File: src/rtl/fir_seq_ctrl_if.sv
// rtl/fir_seq_ctrl_if.sv - control bundle between the FIR sequencer and its MAC datapath
//
// Purpose : groups the strobe inputs and the RAM/ROM/accumulator controls.
// Signals : input_ready, clr_ovr            (datapath side -> sequencer)
//           sample_we, zero_fill, sample_waddr, sample_raddr, coef_addr,
//           acc_clr, acc_en, out_load, output_ready, busy, overrun
//                                            (sequencer -> datapath side)
// Modports: master = sequencer, slave = datapath / sample-rate generator.
interface fir_seq_ctrl_if #(
  parameter int AW = 5
);
  logic          input_ready;
  logic          clr_ovr;
  logic          sample_we;
  logic          zero_fill;
  logic [AW-1:0] sample_waddr;
  logic [AW-1:0] sample_raddr;
  logic [AW-1:0] coef_addr;
  logic          acc_clr;
  logic          acc_en;
  logic          out_load;
  logic          output_ready;
  logic          busy;
  logic          overrun;

  modport master (
    input  input_ready, clr_ovr,
    output sample_we, zero_fill, sample_waddr, sample_raddr, coef_addr,
           acc_clr, acc_en, out_load, output_ready, busy, overrun
  );

  modport slave (
    output input_ready, clr_ovr,
    input  sample_we, zero_fill, sample_waddr, sample_raddr, coef_addr,
           acc_clr, acc_en, out_load, output_ready, busy, overrun
  );
endinterface

File: src/rtl/fir_seq_ctrl.sv
// rtl/fir_seq_ctrl.sv - sequencer for a time-multiplexed single-MAC FIR datapath
//
// Purpose : zero-fills the circular sample RAM after reset, then for every
//           rising edge of input_ready writes the sample, steps the MAC over
//           all N taps, loads the output register and pulses output_ready.
//           Strobes arriving outside IDLE are dropped and set sticky overrun.
// Ports   : ck   - clock, rising edge
//           rst  - synchronous active-low reset
//           bus  - fir_seq_ctrl_if.master (strobes in, datapath controls out)
module fir_seq_ctrl #(
  parameter int N  = 31,
  parameter int AW = $clog2(N)
) (
  input  logic           ck,
  input  logic           rst,
  fir_seq_ctrl_if.master bus
);
  // The counter must reach N during INIT, so it can be one bit wider than AW.
  localparam int CW = $clog2(N + 1);
  localparam int XW = CW + 1;
  localparam logic [CW-1:0] K_LAST = CW'(N - 1);
  localparam logic [CW-1:0] K_FILL = CW'(N);
  localparam logic [AW-1:0] W_LAST = AW'(N - 1);

  typedef enum logic [2:0] {INIT, IDLE, WRITE, MAC, DONE} state_t;

  state_t        state_q, state_d;
  logic [CW-1:0] k_q, k_d;
  logic [AW-1:0] wptr_q, wptr_d;
  logic          in_prev_q;
  logic          ovr_q, ovr_d;
  logic          strobe_edge;

  logic          we_q, we_d;
  logic          zf_q, zf_d;
  logic [AW-1:0] waddr_q, waddr_d;
  logic [AW-1:0] raddr_q, raddr_d;
  logic [AW-1:0] coef_q, coef_d;
  logic          acc_clr_q, acc_clr_d;
  logic          acc_en_q, acc_en_d;
  logic          out_load_q, out_load_d;
  logic          ready_q, ready_d;
  logic          busy_q, busy_d;

  // (w - k) mod N without ever forming an out-of-range address.
  function automatic logic [AW-1:0] sub_mod(input logic [AW-1:0] w,
                                            input logic [CW-1:0] k);
    logic [XW-1:0] ww, kk, r;
    ww = XW'(w);
    kk = XW'(k);
    if (ww >= kk) r = ww - kk;
    else          r = ww + XW'(N) - kk;
    return r[AW-1:0];
  endfunction

  assign strobe_edge = bus.input_ready & ~in_prev_q;

  // Outputs are decoded from the transition so that, once registered, they
  // describe the state being entered. In INIT, k_q is the next address to
  // clear; k_q == N means the fill has completed.
  always_comb begin
    state_d    = state_q;
    k_d        = k_q;
    wptr_d     = wptr_q;
    we_d       = 1'b0;
    zf_d       = 1'b0;
    waddr_d    = '0;
    raddr_d    = '0;
    coef_d     = '0;
    acc_clr_d  = 1'b0;
    acc_en_d   = 1'b0;
    out_load_d = 1'b0;
    ready_d    = 1'b0;
    case (state_q)
      INIT: begin
        if (k_q == K_FILL) begin
          state_d = IDLE;
          k_d     = '0;
        end else begin
          we_d    = 1'b1;
          zf_d    = 1'b1;
          waddr_d = k_q[AW-1:0];
          k_d     = k_q + CW'(1);
        end
      end
      IDLE: begin
        if (strobe_edge) begin
          state_d   = WRITE;
          we_d      = 1'b1;
          waddr_d   = wptr_q;
          acc_clr_d = 1'b1;
        end
      end
      WRITE: begin
        state_d  = MAC;
        k_d      = '0;
        acc_en_d = 1'b1;
        coef_d   = '0;
        raddr_d  = wptr_q;
      end
      MAC: begin
        if (k_q == K_LAST) begin
          state_d    = DONE;
          k_d        = '0;
          out_load_d = 1'b1;
          ready_d    = 1'b1;
        end else begin
          k_d      = k_q + CW'(1);
          acc_en_d = 1'b1;
          coef_d   = k_d[AW-1:0];
          raddr_d  = sub_mod(wptr_q, k_d);
        end
      end
      DONE: begin
        state_d = IDLE;
        wptr_d  = (wptr_q == W_LAST) ? '0 : wptr_q + AW'(1);
      end
      default: begin
        state_d = INIT;
        k_d     = '0;
      end
    endcase
    busy_d = (state_d != IDLE);
    // A dropped strobe beats a simultaneous clear.
    if (strobe_edge && (state_q != IDLE)) ovr_d = 1'b1;
    else if (bus.clr_ovr)                 ovr_d = 1'b0;
    else                                  ovr_d = ovr_q;
  end

  always_ff @(posedge ck) begin
    if (!rst) begin
      state_q    <= INIT;
      k_q        <= '0;
      wptr_q     <= '0;
      in_prev_q  <= 1'b0;
      ovr_q      <= 1'b0;
      we_q       <= 1'b0;
      zf_q       <= 1'b0;
      waddr_q    <= '0;
      raddr_q    <= '0;
      coef_q     <= '0;
      acc_clr_q  <= 1'b0;
      acc_en_q   <= 1'b0;
      out_load_q <= 1'b0;
      ready_q    <= 1'b0;
      busy_q     <= 1'b1;
    end else begin
      state_q    <= state_d;
      k_q        <= k_d;
      wptr_q     <= wptr_d;
      in_prev_q  <= bus.input_ready;
      ovr_q      <= ovr_d;
      we_q       <= we_d;
      zf_q       <= zf_d;
      waddr_q    <= waddr_d;
      raddr_q    <= raddr_d;
      coef_q     <= coef_d;
      acc_clr_q  <= acc_clr_d;
      acc_en_q   <= acc_en_d;
      out_load_q <= out_load_d;
      ready_q    <= ready_d;
      busy_q     <= busy_d;
    end
  end

  assign bus.sample_we    = we_q;
  assign bus.zero_fill    = zf_q;
  assign bus.sample_waddr = waddr_q;
  assign bus.sample_raddr = raddr_q;
  assign bus.coef_addr    = coef_q;
  assign bus.acc_clr      = acc_clr_q;
  assign bus.acc_en       = acc_en_q;
  assign bus.out_load     = out_load_q;
  assign bus.output_ready = ready_q;
  assign bus.busy         = busy_q;
  assign bus.overrun      = ovr_q;
endmodule
File: src/flat_wrapper.sv
// flat-port wrapper written by rule: the top's interface ports become plain ports
module fir_seq_ctrl_flat 
#(
  parameter int N  = 31,
  parameter int AW = $clog2(N)
)
  (ck, rst, bus_input_ready, bus_clr_ovr, bus_sample_we, bus_zero_fill, bus_sample_waddr, bus_sample_raddr, bus_coef_addr, bus_acc_clr, bus_acc_en, bus_out_load, bus_output_ready, bus_busy, bus_overrun);
  fir_seq_ctrl_if #(.AW(AW)) bus_i ();
  input  logic ck;
  input  logic rst;
  input wire logic [$bits(bus_i.input_ready)-1:0] bus_input_ready;
  input wire logic [$bits(bus_i.clr_ovr)-1:0] bus_clr_ovr;
  output wire logic [$bits(bus_i.sample_we)-1:0] bus_sample_we;
  output wire logic [$bits(bus_i.zero_fill)-1:0] bus_zero_fill;
  output wire logic [$bits(bus_i.sample_waddr)-1:0] bus_sample_waddr;
  output wire logic [$bits(bus_i.sample_raddr)-1:0] bus_sample_raddr;
  output wire logic [$bits(bus_i.coef_addr)-1:0] bus_coef_addr;
  output wire logic [$bits(bus_i.acc_clr)-1:0] bus_acc_clr;
  output wire logic [$bits(bus_i.acc_en)-1:0] bus_acc_en;
  output wire logic [$bits(bus_i.out_load)-1:0] bus_out_load;
  output wire logic [$bits(bus_i.output_ready)-1:0] bus_output_ready;
  output wire logic [$bits(bus_i.busy)-1:0] bus_busy;
  output wire logic [$bits(bus_i.overrun)-1:0] bus_overrun;
  assign bus_i.input_ready = bus_input_ready;
  assign bus_i.clr_ovr = bus_clr_ovr;
  assign bus_sample_we = bus_i.sample_we;
  assign bus_zero_fill = bus_i.zero_fill;
  assign bus_sample_waddr = bus_i.sample_waddr;
  assign bus_sample_raddr = bus_i.sample_raddr;
  assign bus_coef_addr = bus_i.coef_addr;
  assign bus_acc_clr = bus_i.acc_clr;
  assign bus_acc_en = bus_i.acc_en;
  assign bus_out_load = bus_i.out_load;
  assign bus_output_ready = bus_i.output_ready;
  assign bus_busy = bus_i.busy;
  assign bus_overrun = bus_i.overrun;
  fir_seq_ctrl #(.N(N), .AW(AW)) u_core (.ck(ck), .rst(rst), .bus(bus_i));
endmodule
File: config.mk
export PLATFORM = asap7
export DESIGN_NAME = fir_seq_ctrl_flat
export DESIGN_NICKNAME = d
export VERILOG_FILES = /design/src/rtl/fir_seq_ctrl_if.sv /design/src/rtl/fir_seq_ctrl.sv /design/src/flat_wrapper.sv
export SDC_FILE = /design/constraint.sdc
export NUM_CORES = 1
export LEC_CHECK = 0
export BUFFER_PORTS_ARGS = -buffer_cell BUFx4_ASAP7_75t_R
export CORE_MARGIN = 1.2
export CORE_UTILIZATION = 58
export CORNER = WC
export DETAILED_ROUTE_END_ITERATION = 16
export PLACE_DENSITY = 0.84
export SETUP_SLACK_MARGIN = 10.0
export SYNTH_ARGS = -nofsm -noshare
export SYNTH_HDL_FRONTEND = slang
export SYNTH_SLANG_ARGS = --single-unit
File: constraint.sdc
# times in ps, capacitances in fF
create_clock -name ck -period 710 [get_ports ck]
set_clock_uncertainty 5 [all_clocks]
set_input_delay 71 -clock ck [delete_from_list [all_inputs] [get_ports ck]]
set_output_delay 71 -clock ck [all_outputs]
set_load 1 [all_outputs]
Word-level counts from Yosys, hierarchy flattened --
Cells that the tools add are included.
Word-level totals: bits in registers 36, bits in latches 0, RAM bits 0, bits in read-only memories 0, input bits 4, output and inout port bits 23, logic and storage cells 60, memories 0
Cells by class: add/sub/neg operators 5, $mul 0, divide/modulo/power cells 0, order comparisons 1, eq/ne operators 9, shifts and indexed selects 0, mux-type cells 22, bitwise logic cells 2, reduce and logical (&&, ||, !) cells 7
Operators by type and width (number):
- $mux 5 | 7
- $pmux 5 s2 | 2
- $eq 5x5->1 const B | 3
- $pmux 3 s5 | 1
- $pmux 5 s3 | 1
- $add 5x1->5 const B | 2
- $sub 5x5->5 | 2
- $mux 3 | 3
- $eq 3x2->1 const B | 2
- $mux 1 | 6
- $ne 3x1->1 const B | 2
- $reduce_and 2->1 | 3
- $add 5x5->5 const B | 1
- $ge 5x5->1 | 1
- $pmux 1 s2 | 2
- $eq 3x1->1 const B | 1
- $eq 3x3->1 const B | 1
- $logic_not 3->1 | 1
- $reduce_bool 2->1 | 1
- $reduce_or 2->1 | 1
- $and 1x1->1 | 1
- $logic_and 1x1->1 | 1
- $not 1->1 | 1

Depth between registers and ports, before layout --
Gate-level depths: netlist of the first run.
depth in word-level cells 5, gate-level depth with buffers 10, gate-level depth less buffers 9

Worst setup path after synthesis of the first run --
OpenSTA, ideal clock, no wires.
path kind reg-to-reg, start point register u_core.k_q[1], end point register u_core.raddr_q[3] (netlist: u_core.bus.sample_raddr[3]), setup time 28.1 ps, arrival 517.0 ps, data required time 676.9 ps, path slack 159.9 ps, stages on the path, launching flop included 11, buffers on the path 1, clock period less this slack 550.1 ps, cell sequence DFFHQNx1 -> BUFx6f -> OR4x2 -> XNOR2x1 -> AO22x1 -> AO21x2 -> OAI21x1 -> AO21x2 -> XOR2x1 -> AND3x1 -> AO21x2
Between the ends: word-level cells in the longest chain between the ends 5, elaborated cells between the ends (all ways) 8, those cells by class add/sub (3); order compare (1); eq/ne (1); mux (3)
Ends and longest elaborated chain:
- start, declared | line fir_seq_ctrl.sv:28 | logic [CW-1:0] k_q, k_d;
- start signal, assigned | line fir_seq_ctrl.sv:149 | k_q <= k_d;
- $add 5x1->5 | line fir_seq_ctrl.sv:108 | k_d = k_q + CW'(1);
- $sub 5x5->5 (tied with other cells) | line fir_seq_ctrl.sv:52 | else r = ww + XW'(N) - kk;
- $mux 5 | line fir_seq_ctrl.sv:51 | if (ww >= kk) r = ww - kk;
- $mux 5 * | line fir_seq_ctrl.sv:102 | if (k_q == K_LAST) begin
- $pmux 5 s2 * | line fir_seq_ctrl.sv:74 | case (state_q)
- end signal, assigned | line fir_seq_ctrl.sv:156 | raddr_q <= raddr_d;
- end, declared | line fir_seq_ctrl.sv:37 | logic [AW-1:0] raddr_q, raddr_d;
Every way passes the cells marked *; elsewhere a longest branch is shown, timed or not. A chain may end at the register's enable or synchronous reset.

Final worst setup path of the first run --
start point register u_core.k_q[0], end point register u_core.raddr_q[3] (netlist: u_core.bus.sample_raddr[3])
Same word-level chain as after synthesis.

==> metrics.txt, run 1 <==
run status=finished clean; Post-CTS Setup Repair Bufs=0; PortBufs=26; die width=~9.4 microns; Die H=roughly 9.4 microns; Compound-Gate Fraction of Synth Area=0.2069; Via-to-Cell Ratio=between 6 and 7; simple logic cell fraction of the synthesized area=0.2241; number of CTS-inserted buffers=5; post-route design area=around 33 sq um; Worst Setup End Kind=register; dpl ws=around 110 ps; placed cell areas=32.02 sq um; share of cells above drive strength 1=0.3834; XOR/XNOR Fraction of Synth Area=0.09105; antenna cells=0; Tmin final=between 600 and 700 ps; Worst EP arrival=671 ps; Post-route DRC=0; die area=approximately 89 sq um; clock power share=0.357; Sum Neg Setup Slack=0 ps; Initial Util=0.6130; post-CTS resize count=0; CTS tree=done; number of synthesized register bits=36; RSZ-0062 raised after global routing=no; vias in the first global route=between 1500 and 2000; Worst-path clk slew=around 53 ps; Final Hold Viols=0; Internal Pwr Total=approximately 68 uW; Least-Margin Pin Slew=~140 ps; Syn Nets=234; DR pass1 iterations=2; Flop pwr share=0.551; final worst path period share=0.8693; hpwl dp=362.9 microns; Cells after Synth=around 230; critical path required time=around 760 ps; WL final=about 480 microns; post-synthesis cell type count=38; critical path type=reg2reg; WL/cell=~1.6 microns; post-route ant nets=0; vias after detailed routing=between 1500 and 2000; # nets final=about 260; Total GRT Usage=0.06850; core area=approximately 47 sq um; fraction of power spent switching nets=0.2301; ys async rst share=0; H-Tree Depth=2; Pleak=approximately 490 nW; Final GP Congestion=approximately 0.48; Sw Pwr=a little over 20 uW; io pins=27; area share of fa/ha/maj cells after synthesis=0.01619; hold path depth=3; M3 routed WL=~230 microns; Final Max Slew Viols=0; Synth warnings=1; Rel. slew slack=0.5487; largest net degree at the start of global routing=23; num rows=25; ys flop type=DFFHQNx1; Post-CTS Hold Buffers=0; Final Worst Setup Slack=around 90 ps; Hold Crit Class=in2reg; mapped cell area=~29 sq um; max_cap viols=0; Root Driver=BUFx2; Combinational Power Share=0.092; routed length on M4=50 microns; clock sink total=36; DR iter-0 viols=64; worst skew pair latency=between 70 and 80 ps; syn_area_per_cell=about 0.13 sq um; Worst Reg-to-Reg Cells=9; largest family of logic cells by synthesized area=simple AND/OR/NAND/NOR gates; Max VDD drop=approximately 0.7 mV; Worst Path Max Fanout=12; pwr/cell area=between 2000 and 3000 nW/um^2; Syn-to-layout area delta=14.11%; worst hold slack=around 22 ps; M2 wire length=~190 microns; CP startpoint kind=register; fmax=~1600 MHz; Final setup violation count=0; CTS max path bufs=2; grt total ovfl=0; post-synthesis sequential area ratio=0.3642; first-pass GRT wire length=between 700 and 800 microns
-- path summary, 6_finish.rpt --
check                startpoint                    endpoint  slack (ps)
max               u_core.k_q[0]  u_core.bus.sample_raddr[3]          93
max reg2reg       u_core.k_q[0]  u_core.bus.sample_raddr[3]          93
min reg2reg  u_core.bus.overrun          u_core.bus.overrun          96
min                 bus_clr_ovr          u_core.bus.overrun          22
-- placed cells by master (no fill, tap or decap), types with 6 or more instances in the layout --
cell type and count:
INVx1 40, DFFHQNx1 36, BUFx4 26, AND3x1 20, AND2x2 19, AO21x1 11
NAND2x1 10, OA21x2 10, OR3x1 8, XNOR2x2 8, AO22x1 7, BUFx2 7
OA211x2 6
-- power by group through the flow --
stage	combinational, mW	clock [mW]	sequential [mW]
2_1_floorplan	0.00729	0	0.0501
3_3_place_gp	0.00805	0	0.0506
3_5_place_dp	0.00809	0	0.0507
4_1_cts	0.00812	0.0321	0.0486
5_1_grt	0.00849	0.0335	0.0487
6_report	0.00813	0.0316	0.0486
-- cell type report --
cell class / instances / area [sq um]
multi-input combinational: 141 / 15.51
sequential: 36 / 10.50
timing repair buffer: 28 / 2.799
fill: 245 / 14.13
clock buffer: 7 / 0.7727
inverter: 40 / 1.750
clock inverter: 1 / 0.1021
tap: 50 / 1.458
-- synth_stat cells (4+ instances only) --
master	n	area share
AO21x1	11	0.033
AO22x1	7	0.032
XOR2x2	4	0.022
OA211x2	6	0.024
OA21x2	10	0.035
AND2x2	19	0.058
AO21x2	4	0.014
NAND2x1	10	0.030
DFFHQNx1	36	0.36
AND3x1	20	0.061
XNOR2x2	8	0.045
BUFx2	8	0.020
OR3x1	8	0.024
INVx1	40	0.061
-- registers in the layout (all words and copies together), names as in the netlist --
name	count
u_core.state_q	3
u_core.in_prev_q	1
u_core.bus.zero_fill	1
u_core.bus.acc_en	1
u_core.bus.sample_waddr	5
u_core.bus.busy	1
u_core.wptr_q	5
u_core.bus.sample_we	1
u_core.bus.coef_addr	5
u_core.bus.sample_raddr	5
u_core.bus.overrun	1
u_core.bus.out_load	1
u_core.bus.acc_clr	1
u_core.k_q	5
-- per-stage QoR --
stage | cells | util | power (mW)
3_5_place_dp | 295 | 0.6809 | 0.05875
2_1_floorplan | 229 | - | 0.05738
6_report | 303 | 0.6995 | 0.08831
3_3_place_gp | 295 | 0.6809 | 0.05867
5_1_grt | 303 | 0.6995 | 0.09074
4_1_cts | 303 | 0.6995 | 0.08882
-- logic make-up (layout without fill, tap and decap cells) --
family                     Yosys count  after routing
xor gates and xnor gates            16             16
AOI/OAI and AO/OA                   51             51
and+or+nand+nor                     71             71
adders and majority gates            3              3
DFF                                 36             36
buffers and inverters               52             76
-- per-layer routing --
| metal | track usage | vias to the layer above | part of all wire |
|---|---|---|---|
| M4 | 0.02437 | 14 | 0.10 |
| M7 | 0 | - | 0 |
| M1 | - | 797 | - |
| M5 | 0.02009 | 0 | 0.023 |
| M6 | 0 | 0 | 0 |
| M3 | 0.1362 | 100 | 0.48 |
| M2 | 0.1514 | 1031 | 0.39 |
-- worst max-delay path, stage by stage (launching register included) --
cell and delay [ps]:
DFFHQNx1 142, OR4x2 102, XNOR2x1 54, AO22x1 50, AO21x2 49, OAI21x1 42
AO21x2 54, XOR2x1 33, AND3x1 38, AO21x2 25
Power figures use the tool's default switching activity.
==> run 2, diff against run 1 <==
Settings changed: CORE_ASPECT_RATIO from default to 0.6.
==> run 2 against run 1 <==
Against the previous run:
- global-route usage is 0.39 points higher
- sequential cell count stayed put
- sequential power hardly changed
- via count is 2.7% higher
- maximum frequency is 0.45% lower
- routed wire length is 8.4% higher
- combinational power hardly changed
- hold slack better by 2.0 ps
- clock power is 21% higher
- critical path depth stayed put
- design area is 0.44% lower
- utilization is 0.83 points higher
- largest cell class unchanged
==> metrics.txt, run 2 (synthesis gave the netlist of run 1 again) <==
run status=finished clean; post-CTS resize count=0; Via-to-Cell Ratio=6.856; critical path required time=~770 ps; Worst Path Max Fanout=12; most frequent CP cell=AO21x2; DR iter-0 viols=61; max_cap viols=0; Die H=7.861 microns; fmax=roughly 1600 MHz; antenna cells=0; largest net degree at the start of global routing=23; clock sink total=36; Post-CTS Hold Buffers=0; fillers=about 270; io pins=27; hpwl dp=391.3 microns; Hold Crit Class=in2reg; Post-route DRC=0; Tmin final=slightly above 600 ps; critical path, cell by cell=OR4x2 -> XNOR2x1 -> AO22x1 -> AO21x2 -> OAI21x1 -> AO21x2 -> XOR2x1 -> AND3x1 -> AO21x2; WL/cell=approximately 1.8 microns; Total GRT Usage=0.07245; leading cell type in the layout, fill and taps excluded=INVx1; crit-path max cell delay=between 100 and 150 ps; critical path type=reg2reg; Post-CTS Setup Repair Bufs=0; CP max-delay cell=DFFHQNx1; DR pass1 iterations=3; Syn-to-layout area delta=13.61%; Final Hold Viols=0; CTS max path bufs=2; CP startpoint kind=register; worst hold slack=24.47 ps; core area=46.26 sq um; Initial Util=0.6231; routed length on M4=between 70 and 80 microns; vias in the first global route=1740; Worst Setup End Kind=register; final worst path period share=0.8733; worst skew pair latency=80 ps; CP delay by family, top=compound AO/OA/AOI/OAI gates; die area=approximately 90 sq um; Rel. slew slack=0.5439; vias after detailed routing=1995; number of CTS-inserted buffers=5; Sum Neg Setup Slack=0 ps; M2 wire length=218 microns; slack of the worst reg-to-reg path=around 90 ps; Least-Margin Pin Slew=about 150 ps; Worst EP arrival=675 ps; H-Tree Depth=2; Final Max Slew Viols=0; post-route ant nets=0; Max VDD drop=between 1.5 and 2 mV; num rows=19; most frequent cells in the layout=40 x INVx1, 36 x DFFHQNx1, 26 x BUFx4; Top Metal Used=M5; WL final=a little over 500 microns; Root Driver=BUFx2; first-pass GRT wire length=845 microns; die width=approximately 12 microns; Final setup violation count=0; # nets final=roughly 260; Final GP Congestion=around 0.55; PortBufs=26; Worst Path Buf+Inv=0; grt total ovfl=0; Worst-path clk slew=56 ps; Pleak=around 490 nW; RSZ-0062 raised after global routing=no; CTS tree=done; fin util=0.7078; pwr/cell area=2899 nW/um^2; M3 routed WL=212 microns; share of cells above drive strength 1=0.3834
==> run 2: changes by cell type in the layout (fill, tap and decap cells not counted) <==
cell    previous run  this run
BUFx24             0         1
INVx5              1         0
INVx3              0         1
BUFx10             2         1
==> run 2: cell type report <==
cell class                      count  area [sq um]  area share
Multi-Input combinational cell    141         15.51      0.4737
Sequential cell                    36         10.50      0.3206
Timing Repair Buffer               28         2.799     0.08549
Inverter                           40         1.750     0.05343
Tap cell                           38         1.108     0.03384
Clock buffer                        7         1.006     0.03072
Clock inverter                      1       0.07290    0.002226
==> run 2: path summary, 6_finish.rpt <==
check	startpoint	endpoint	cells past startpoint
setup / recovery	u_core.k_q[0]	u_core.bus.sample_raddr[3]	9
hold / removal	bus_input_ready	u_core.in_prev_q	2
setup reg to reg	u_core.k_q[0]	u_core.bus.sample_raddr[3]	9
hold reg to reg	u_core.bus.overrun	u_core.bus.overrun	2
==> run 2: metrics by stage <==
stage          instance area (sq um)  worst slack [ps]  total power [mW]  std cells
4_1_cts                        32.75             95.45           0.09509        291
3_5_place_dp                   31.67             105.0           0.05878        283
3_3_place_gp                   31.67             115.5           0.05871        283
5_1_grt                        32.75             69.71           0.09747        291
6_report                       32.75             89.98           0.09493        291
2_1_floorplan                  28.82             159.9           0.05738        229
==> run 2: worst register-to-register path: stages, from the launching register on <==
cell	delay, ps
DFFHQNx1	143
OR4x2	103
XNOR2x1	55
AO22x1	51
AO21x2	50
OAI21x1	44
AO21x2	54
XOR2x1	33
AND3x1	38
AO21x2	25
==> run 2: where the power goes <==
group | switching (mW) | internal [mW]
Sequential | 0.000976 | 0.0476
Clock | 0.0164 | 0.0218
Combinational | 0.00346 | 0.00433
Total | 0.0208 | 0.0737
==> run 2: layer usage <==
layer / global-route usage / vias to the layer above
M3: 0.1257 / 164
M2: 0.1909 / 1020
M1: - / 796
M6: 0 / 0
M4: 0.02659 / 15
M5: 0.009219 / 0
M7: 0 / -
==> run 3, diff against run 2 <==
Settings changed: CORE_UTILIZATION 58 to 60, CTS_BUF_LIST from default to BUFx8_ASAP7_75t_R, PLACE_DENSITY 0.84 to 0.86.
==> run 3 against run 2 <==
Against the previous run:
- first-iteration DRC count fell by 20%
- register-to-register slack improved by 13 ps
- critical path depth unchanged
- highest routed layer unchanged
==> metrics.txt, run 3 (synthesis gave the netlist of run 1 again) <==
cell count after placement=between 200 and 300; final worst path period share=0.8554; vias after detailed routing=between 2000 and 2500; pwr/cell area=2947 nW/um^2; Internal Pwr Total=75.52 uW; clock sink total=36; Worst EP arrival=approximately 650 ps; PortBufs=26; fraction of power spent switching nets=0.2149; Worst-path clk slew=between 20 and 25 ps; Hold Crit Class=in2reg; Least-Margin Pin Slew=147.1 ps; # nets final=approximately 260; WL final=roughly 510 microns; DR iter-0 viols=~50; Crit Reg-Reg Startpoint=u_core.k_q[0]; clock power share=0.409; most frequent cells in the layout=41 x INVx1, 36 x DFFHQNx1, 26 x BUFx4; number of CTS-inserted buffers=5; Sum Neg Setup Slack=0 ps; antenna cells=0; CTS tree=done; Sw Pwr=between 20 and 25 uW; vias in the first global route=between 1500 and 2000; Tot Pwr=about 97 uW; Final Hold Viols=0; fmax=between 1500 and 2000 MHz; Final GP Congestion=0.5405; critical path depth=9; RSZ-0062 raised after global routing=no; die area=between 80 and 90 sq um; H-Tree Depth=2; hold path depth=2; Tmin final=about 610 ps; most frequent CP cell=AO21x2; Rel. slew slack=0.5404; crit-path max cell delay=about 130 ps; placed cell areas=roughly 32 sq um; grt total ovfl=0; Pleak=~490 nW; Post-CTS Hold Buffers=0; die width=11.35 microns; first-pass GRT wire length=slightly above 800 microns; Final Worst Setup Slack=slightly above 100 ps; Max VDD drop=1.425 mV; Post-CTS Setup Repair Bufs=0; Root Driver=BUFx8; Syn-to-layout area delta=13.96%; critical path required time=approximately 750 ps; Combinational Power Share=0.084; leading cell type in the layout, fill and taps excluded=INVx1; Die H=between 7 and 8 microns; CP startpoint kind=register; CTS max path bufs=2; Worst Path Max Fanout=12; CP startpoint=u_core.k_q[0]; dpl ws=106.8 ps; critical path, cell by cell=OR4x2 -> XNOR2x1 -> AO22x1 -> AO21x2 -> OAI21x1 -> AO21x2 -> XOR2x1 -> AND3x1 -> AO21x2; Final Max Slew Viols=0; worst skew pair latency=approximately 67 ps; post-route ant nets=0; hpwl dp=381.3 microns; WL/cell=between 1.5 and 2 microns; Worst Reg-to-Reg Cells=9; CP max-delay cell=DFFHQNx1; fin cells=approximately 290; share of cells above drive strength 1=0.3794; num rows=19; Total GRT Usage=0.07436; Worst Hold Launch=bus_input_ready; worst hold slack=43.72 ps; Worst Setup End Kind=register; post-CTS resize count=0; Post-route DRC=0; Final setup violation count=0; largest net degree at the start of global routing=23; critical path type=reg2reg; post-route design area=roughly 33 sq um; DR pass1 iterations=4; max_cap viols=0; fin util=0.7230; io pins=27; run status=finished clean; Via-to-Cell Ratio=between 6 and 7; Worst Path Buf+Inv=0; Initial Util=0.6345; core area=45.43 sq um; Flop pwr share=0.507; CP delay by family, top=compound AO/OA/AOI/OAI gates
==> run 3: layer usage <==
metal	up-vias	GRT usage	routed length, microns
M7	-	0	0
M1	796	-	-
M3	158	0.1240	211
M4	17	0.02832	70
M5	0	0.01481	9
M2	1061	0.1967	222
M6	0	0	0
==> run 3: power groups by stage <==
| stage | Sequential (mW) | Clock (mW) | Combinational (mW) |
|---|---|---|---|
| after global routing | 0.0492 | 0.0411 | 0.00850 |
| after CTS | 0.0491 | 0.0398 | 0.00810 |
| final | 0.0491 | 0.0396 | 0.00814 |
| after floorplan | 0.0501 | 0 | 0.00729 |
| after detailed placement | 0.0506 | 0 | 0.00805 |
| after global placement | 0.0506 | 0 | 0.00799 |
==> run 3: path summary, 6_finish.rpt <==
path	to	slack, ps
setup / recovery	u_core.bus.sample_raddr[3]	103
hold / removal	u_core.in_prev_q	44
setup reg to reg	u_core.bus.sample_raddr[3]	103
hold reg to reg	u_core.bus.overrun	101
==> run 3: cell type report <==
type | count | area [sq um]
fillers | 229 | 12.58
well taps | 38 | 1.108
flip-flops and latches | 36 | 10.50
repair buffers | 28 | 2.799
multi-input cells | 141 | 15.51
clock buffers | 6 | 1.050
inverters | 40 | 1.750
clock inverters | 2 | 0.1312
